[src/rtl/switch_conditioner.sv]
// Five-bit switch front end: per-bit synchroniser, initial settle phase, then
// per-bit debounce with a registered change strobe for downstream capture.
module switch_conditioner #(
  parameter int unsigned N_SYNC          = 2,
  parameter int unsigned DEBOUNCE_CYCLES = 16
) (
  input  logic       clk,
  input  logic       rst,
  input  logic [4:0] SW_IN,
  output logic       C1,
  output logic       C2,
  output logic       C3,
  output logic       C4,
  output logic       C5,
  output logic       valid,
  output logic       change
);

  localparam int unsigned NB    = 5;
  localparam int unsigned CNT_W = $clog2(DEBOUNCE_CYCLES + 1);
  localparam logic [CNT_W-1:0] CNT_MAX = CNT_W'(DEBOUNCE_CYCLES - 1);

  typedef enum logic {
    ST_INIT,
    ST_RUN
  } state_t;

  state_t                       state_q, state_d;
  logic [N_SYNC-1:0][NB-1:0]    sync_q, sync_d;
  logic [NB-1:0]                s_prev_q, s_prev_d;
  logic [CNT_W-1:0]             settle_q, settle_d;
  logic [NB-1:0][CNT_W-1:0]     cnt_q, cnt_d;
  logic [NB-1:0]                c_q, c_d;
  logic                         valid_q, valid_d;
  logic                         change_q, change_d;
  logic [NB-1:0]                s;

  assign s = sync_q[N_SYNC-1];

  // Plain shift chain: nothing but flops between SW_IN and s
  always_comb begin
    sync_d    = sync_q;
    sync_d[0] = SW_IN;
    for (int i = 1; i < int'(N_SYNC); i++) begin
      sync_d[i] = sync_q[i-1];
    end
    s_prev_d = s;
  end

  always_ff @(posedge clk or posedge rst) begin
    if (rst) begin
      state_q  <= ST_INIT;
      sync_q   <= '0;
      s_prev_q <= '0;
      settle_q <= '0;
      cnt_q    <= '0;
      c_q      <= '0;
      valid_q  <= 1'b0;
      change_q <= 1'b0;
    end else begin
      state_q  <= state_d;
      sync_q   <= sync_d;
      s_prev_q <= s_prev_d;
      settle_q <= settle_d;
      cnt_q    <= cnt_d;
      c_q      <= c_d;
      valid_q  <= valid_d;
      change_q <= change_d;
    end
  end

  always_comb begin
    state_d  = state_q;
    settle_d = settle_q;
    cnt_d    = cnt_q;
    c_d      = c_q;
    valid_d  = valid_q;
    change_d = 1'b0;
    case (state_q)
      ST_INIT: begin
        // Whole vector must hold steady before the first level is accepted
        if (s == s_prev_q) begin
          if (settle_q == CNT_MAX) begin
            c_d      = s;
            settle_d = '0;
            valid_d  = 1'b1;
            state_d  = ST_RUN;
          end else begin
            settle_d = CNT_W'(settle_q + 1'b1);
          end
        end else begin
          settle_d = '0;
        end
      end
      ST_RUN: begin
        for (int i = 0; i < int'(NB); i++) begin
          if (s[i] == c_q[i]) begin
            cnt_d[i] = '0;
          end else if (cnt_q[i] == CNT_MAX) begin
            c_d[i]   = s[i];
            cnt_d[i] = '0;
            change_d = 1'b1;
          end else begin
            cnt_d[i] = CNT_W'(cnt_q[i] + 1'b1);
          end
        end
      end
    endcase
  end

  assign C1     = c_q[4];
  assign C2     = c_q[3];
  assign C3     = c_q[2];
  assign C4     = c_q[1];
  assign C5     = c_q[0];
  assign valid  = valid_q;
  assign change = change_q;

endmodule

[config.mk]
export PLATFORM = ihp-sg13g2
export DESIGN_NAME = switch_conditioner
export DESIGN_NICKNAME = d
export VERILOG_FILES = /design/src/rtl/switch_conditioner.sv
export SDC_FILE = /design/constraint.sdc
export NUM_CORES = 1
export LEC_CHECK = 0
export BUFFER_PORTS_ARGS = -buffer_cell sg13g2_buf_2
export CORE_MARGIN = 22
export CORE_UTILIZATION = 45
export DETAILED_ROUTE_END_ITERATION = 10
export SKIP_CTS_REPAIR_TIMING = 1
export SLEW_MARGIN = 20
export SYNTH_ARGS = -nofsm -noshare
export SYNTH_HDL_FRONTEND = slang
export SYNTH_SLANG_ARGS = --single-unit
[constraint.sdc]
create_clock -name clk -period 1.9 [get_ports clk]
set_input_delay 0.57 -clock clk [delete_from_list [all_inputs] [get_ports clk]]
set_output_delay 0.57 -clock clk [all_outputs]
set_load 0.02 [all_outputs]
# [After elaboration in Yosys (flattened, before gate mapping)]
# Index checks and enable logic that the tools add are counted.
[classes] add_sub_neg=6 n_eq_ne=24 muxes=40 bitwise_logic=1 reduce_logical=6
[ops] op="$mux 5" n=14
[ops] op="$add 5x1->5 const B" n=6
[ops] op="$eq 5x4->1 const B" n=6
[ops] op="$mux 1" n=25
[ops] op="$reduce_and 4->1" n=5
[ops] op="$ne 2x2->1 const B" n=7
[ops] op="$ne 2x1->1 const B" n=5
[ops] op="$pmux 5 s2" n=1
[ops] op="$eq 1x1->1" n=5
[ops] op="$eq 5x5->1" n=1
[ops] op="$reduce_and 3->1" n=1
[ops] op="$not 1->1" n=1
[totals] register_bits=53 in_bits=7 out_inout_bits=7 word_cells=94

# [Longest topological paths before layout]
# Gate-level depths: netlist of run 1.
[logic_depth] depth_word=13 ltp_mapped=6

# [Least setup slack after synthesis of run 1]
# OpenSTA, ideal clock, no wires.
[synth_path] kind="reg2reg" start="reg settle_q[1]" end="reg c_q[0]" setup_ps=119 arrival_time_ps=870 t_required_ps=1781 setup_slack_ps=911 path_stages_with_launch=5 path_buffers=0 period_less_slack_ps=989 cell_sequence="dfrbpq_1 nand4_1 nor4_2 a22oi_1 mux2_1"
[synth_between] elab_chain_len=3
[synth_lines] item="start, declared" line_no="31" rtl="logic [CNT_W-1:0] settle_q, settle_d;"
[synth_lines] item="start signal, assigned" line_no="64" rtl="settle_q <= settle_d;"
[synth_lines] item="$eq 5x4->1" line_no="83" rtl="if (settle_q == CNT_MAX) begin"
[synth_lines] item="$ne 2x2->1 (no line)"
[synth_lines] item="$reduce_and 4->1 (no line)"
[synth_lines] item="end signal, assigned" line_no="57" rtl="c_q <= '0;"
[synth_lines] item="end signal, assigned" line_no="66" rtl="c_q <= c_d;"
[synth_lines] item="end, declared" line_no="33" rtl="logic [NB-1:0] c_q, c_d;"
# Every way passes these cells.
# A chain may end at the register's enable or synchronous reset.

# [Worst setup path in the final report of run 1]
[layout_path] start="reg settle_q[1]" end="reg c_q[2]"
# The elaborated chain is that of the path after synthesis.

==> impl_metrics.yaml, run 1 <==
run_status:
  status: "finished, final reports clean"
sta:
  setup-tns-final_ps: 0
  setup-violations-final: 0
  period_minus_slack_ps: 1265
  slew_violations: 0
  rsz0062_at_grt: "no"
  fin_skew_ps: 3.773
  fin_crit_sh_pct: 66.57
  slew_headroom_pct: 84.76
  hold_ws_ps: 196.6
  max_clock_freq_mhz: 790.6
  drv_fanout: 0
  final-hold-violation-count: 0
  worst_slew_pin_slew_ps: 382.2
  finalWorstSetupSlack_ps: 635.1
floorplan:
  die_area_mm2: 0.02011
  die_y_um: 141.8
  core_area_mm2: 0.009208
  die_w_um: 141.8
  num_rows: 25
  start_util_pct: 46.74
  io_pins: 14
  nWellTaps: 0
power_and_ir_drop:
  peakVddDrop_mv: 2.305
  combPwrFrac_pct: 2.5
  p_leak_nw: 303.0
  seqPwrFrac_pct: 76.8
  cellPowerDensity_mw_per_mm2: 424.5
  swShare_pct: 13.61
  p_int_mw: 1.703
  power_switching_mw: 0.2684
  clock_power_share_pct: 20.7
placed_design:
  hpwlAfterDp_mm: 4.618
  port_buffers: 13
  place_ws_ps: 526.4
  routabilityCongestion: 0.4800
setup_path:
  cp.arrival_ps: 1380
  crit_required_ps: 2020
  worst_path_max_delay_cell: "nor4_2"
  cpPeakStageDelay_ps: 380
  crit_family: "simple AND/OR/NAND/NOR gates"
  path_cells: "nand4_1 -> nor4_2 -> a22oi_1 -> mux2_1"
  crit_buf_inv: 0
  worst_setup_path_end_kind: "flop"
  path_class: "reg -> reg"
  start_kind: "flop"
  crit_fanout: 6
cells_and_area:
  drive_gt1_share_pct: 9.434
  syn_to_final_growth_pct: 7.926
  fillCellCount: 525
  layout.nets: 271
  antennaDiodeCount: 0
worst_hold_path:
  hp-class: "reg -> reg"
synth:
  synth_cells: 228
  seq_area_frac_synth_pct: 60.33
  syn_area_mm2: 0.004304
  yosysUniqueCellTypes: 25
  synth_nets: 235
  ys_warn_count: 1
  avgSynthCellArea_um2: 18.88
  ys_ff_latch: 53
clock_network:
  root_buffer: "buf_4"
  cts_buffer_depth: 2
  clk_latency_ps: 230
  clock-sinks: 53
  cts_buffers: 9
  clk_pin_slew_worst_paths_ps: 50
  htree_levels: 3
  cts_tree: "built"
drt:
  vias_per_cell: 6.543
  first_pass_iters: 4
  initialDrtViolationCount: 88
  route.detailed.drc: 0
  drt-total-wl_mm: 6.208
  via_count: 1734
  avgRoutedWirePerCell_um: 23.43
  drtAntennaViolNets: 0
grt:
  grt_pass1_wl_mm: 10.41
  grt.total_usage_pct: 4.661
  grt_pass1_vias: 1735
  grt_overflow: 0
  antenna_found_initial: 0
  grt_max_degree: 9
job:
  cap_violations: 0
[power groups by stage]
stage          clock (mW)  sequential (mW)  combinational, mW
6_report            0.408             1.51             0.0498
4_1_cts             0.427             1.51             0.0502
2_1_floorplan           0             1.53             0.0319
5_1_grt             0.456             1.51             0.0555
3_5_place_dp            0             1.53             0.0500
3_3_place_gp            0             1.53             0.0493
[metal layers]
metal	vias to the layer above	wire length, µm	GRT usage [%]
Metal5	-	0	0
Metal2	803	3242	11.82
Metal3	22	2867	7.374
Metal1	909	-	-
Metal4	0	97	0
[final timing paths]
path | start | to | cells past startpoint | slack (ps)
max | settle_q[1] | c_q[2] | 4 | 640
min | sync_d[8] | s[3] | 0 | 200
max reg2reg | settle_q[1] | c_q[2] | 4 | 640
min reg2reg | sync_d[8] | s[3] | 0 | 200
max in group asynchronous | rst | cnt_q[8] | 4 | 780
min in group asynchronous | rst | sync_d[8] | 2 | 690
[cell usage in the layout, fill, tap and decap left out, types with 6 or more instances in the layout]
master,Yosys,layout
buf_2,1,13
nor2_1,25,25
mux2_1,9,9
nor3_1,13,13
a21o_1,6,6
nand2_1,17,17
a22oi_1,8,8
buf_1,4,17
nand2b_1,8,8
dfrbpq_1,53,53
nand3_1,10,10
o21ai_1,15,15
inv_1,9,12
buf_4,0,10
a21oi_1,20,20
[metrics by stage]
stage | utilization [%] | cell area (µm²) | instances | power, mW
2_1_floorplan | - | 4304 | 228 | 1.566
3_3_place_gp | 48.85 | 4498 | 253 | 1.584
3_5_place_dp | 48.85 | 4498 | 253 | 1.585
4_1_cts | 50.44 | 4645 | 265 | 1.990
5_1_grt | 50.44 | 4645 | 265 | 2.024
6_report | 50.44 | 4645 | 265 | 1.972
[logic make-up (layout without fill, tap and decap cells)]
family	count (synthesis)	count (layout)	share of synthesized area (%)
XOR/XNOR	10	10	3.373
flip-flops	53	53	60.33
multiplexers	9	9	3.795
AND/OR/NAND/NOR	92	92	18.76
buffers and inverters	15	52	2.572
AO/OA/AOI/OAI	49	49	11.17
[final cells by class]
class	count	area (µm²)	share of cell area, %
sequential	53	2596	55.90
multi-input combinational	160	1597	34.37
timing repair buffer	31	255.8	5.508
clock buffer	9	130.6	2.813
inverter	9	48.99	1.055
clock inverter	3	16.33	0.3516
[registers in the layout, summed over array words and instances, names as in the netlist]
name	cells
c_q	5
change	1
cnt_q	25
s	5
s_prev_q	5
settle_q	5
state_q	1
sync_d	5
valid	1
[Yosys cell counts]
cell type	count	share of area [%]
dfrbpq_1	53	60
nor2_1	25	4.2
a21oi_1	20	4.2
nand2_1	17	2.9
o21ai_1	15	3.2
nor3_1	13	2.7
nand3_1	10	2.1
inv_1	9	1.1
mux2_1	9	3.8
a22oi_1	8	2.0
nand2b_1	8	1.7
a21o_1	6	1.8
and3_1	5	1.5
nand4_1	5	1.3
xnor2_1	5	1.7
xor2_1	5	1.7
buf_1	4	0.67
nor2b_1	3	0.63
and2_1	2	0.42
buf_2	1	0.21
buf_8	1	0.55
nor3_2	1	0.38
nor4_1	1	0.25
nor4_2	1	0.51
or2_1	1	0.21
Power figures use the tool's default switching activity.
==> run 2: changes to the inputs <==
- PLACE_DENSITY: unset -> 0.67
- clock period: 1.9 -> 1.1 ns (I/O delays scaled with it)
==> impl_metrics.yaml, run 2 (synthesis gave the netlist of run 1 again) <==
placed_design:
  routabilityCongestion: 0.4843
  hpwlAfterDp_mm: 4.604
  dpl.cell_count: 272
  port_buffers: 13
  place_ws_ps: 76.48
power_and_ir_drop:
  cellPowerDensity_mw_per_mm2: 707.5
  p_leak_nw: 296.4
  combPwrFrac_pct: 2.9
  power_switching_mw: 0.4615
  clock_power_share_pct: 20.5
  peakVddDrop_mv: 7.328
  swShare_pct: 13.51
  p_int_mw: 2.953
  seqPwrFrac_pct: 76.6
setup_path:
  crit_fanout: 8
  crit_required_ps: 1210
  start_kind: "flop"
  path_class: "reg -> reg"
  worst_setup_path_end_kind: "flop"
  cp.arrival_ps: 1120
sta:
  period_minus_slack_ps: 1009
  worst_slew_pin_slew_ps: 295.8
  rsz0062_at_grt: "no"
  drv_fanout: 0
  setup-violations-final: 0
  fin_crit_sh_pct: 91.73
  slew_headroom_pct: 88.20
  final-hold-violation-count: 0
  finalWorstSetupSlack_ps: 90.96
  setup-tns-final_ps: 0
  max_clock_freq_mhz: 991.0
  fin_skew_ps: 4.948
  slew_violations: 0
  hold_ws_ps: 181.0
grt:
  grt_overflow: 0
  grt_pass1_vias: 1799
  antenna_found_initial: 0
  grt_pass1_wl_mm: 10.11
  grt.total_usage_pct: 4.484
  grt_max_degree: 9
cells_and_area:
  layout.nets: 290
  largest_register_ffs: 25
  syn_to_final_growth_pct: 12.14
  antennaDiodeCount: 0
  regMostFlops: "cnt_q"
  drive_gt1_share_pct: 12.32
  utilization_pct: 52.41
  final_common_cell: "dfrbpq_1"
  mostFrequentLayoutCells: "53 x dfrbpq_1, 27 x buf_1, 25 x nor2_1, 20 x a21oi_1, 19 x buf_2"
  finalNonFillerCells: 284
floorplan:
  die_w_um: 141.8
  io_pins: 14
  start_util_pct: 46.74
  core_area_mm2: 0.009208
  die_area_mm2: 0.02011
  num_rows: 25
  die_y_um: 141.8
  nWellTaps: 0
clock_network:
  clock-sinks: 53
  clk_pin_slew_worst_paths_ps: 50
  root_buffer: "buf_4"
  htree_levels: 3
  clk_latency_ps: 230
  cts_tree: "built"
  cts_buffer_depth: 2
  cts_buffers: 9
job:
  cap_violations: 0
drt:
  wl_metal4_um: 31
  route.detailed.drc: 0
  avgRoutedWirePerCell_um: 21.37
  drt-total-wl_mm: 6.068
  wl_metal2_mm: 3.183
  first_pass_iters: 4
  drtAntennaViolNets: 0
  initialDrtViolationCount: 84
  vias_per_cell: 6.081
  via_count: 1727
  metal3_length_mm: 2.853
worst_hold_path:
  hp-class: "in -> reg"
run_status:
  status: "finished, final reports clean"
==> run 2: changes by cell type in the layout (fill, tap and decap cells not counted) <==
cell and delta:
buf_4 +2, buf_1 +10, buf_2 +6, buf_8 +1, inv_1 -1, inv_2 +1
==> run 2: layer usage <==
metal	global-route usage, %	share of wire, %	up-vias
Metal5	0	0	-
Metal4	0	0.51	0
Metal3	7.587	47	8
Metal2	10.71	52	769
Metal1	-	-	950
==> run 2: cell type report <==
cell class                 count  area (µm²)
fill                         511        4382
sequential                    53        2596
multi-input combinational    160        1597
timing repair buffer          50       435.5
clock buffer                   9       130.6
inverter                       9       50.80
clock inverter                 3       16.33
==> run 2: worst max-delay path, stage by stage (launching register included) <==
cell and delay (ps):
dfrbpq_1 220, xor2_1 120, nor3_2 160, buf_4 170, and2_1 110, a21o_1 110
==> run 2: metrics by stage <==
step	total power [mW]	cell area, µm²
floorplan	2.702	4306
global placement	2.747	4672
detailed placement	2.748	4672
CTS	3.437	4819
global route	3.502	4826
finish	3.415	4826
==> run 2: path summary, 6_finish.rpt <==
| kind | start | endpoint | slack [ps] | cells after the start |
|---|---|---|---|---|
| setup / recovery | s[0] | settle_q[2] | 90 | 5 |
| hold / removal | SW_IN[2] | sync_d[7] | 180 | 1 |
| setup reg to reg | s[0] | settle_q[2] | 90 | 5 |
| hold reg to reg | sync_d[6] | s[1] | 200 | 0 |
| max in group asynchronous | rst | c_q[3] | 440 | 4 |
| min in group asynchronous | rst | cnt_q[16] | 380 | 3 |
==> run 2: power by group through the flow <==
stage	Clock [mW]	Combinational, mW	Sequential (mW)
6_report	0.702	0.0989	2.61
5_1_grt	0.780	0.110	2.61
4_1_cts	0.725	0.0988	2.61
3_5_place_dp	0	0.0984	2.65
3_3_place_gp	0	0.0984	2.65
2_1_floorplan	0	0.0553	2.65
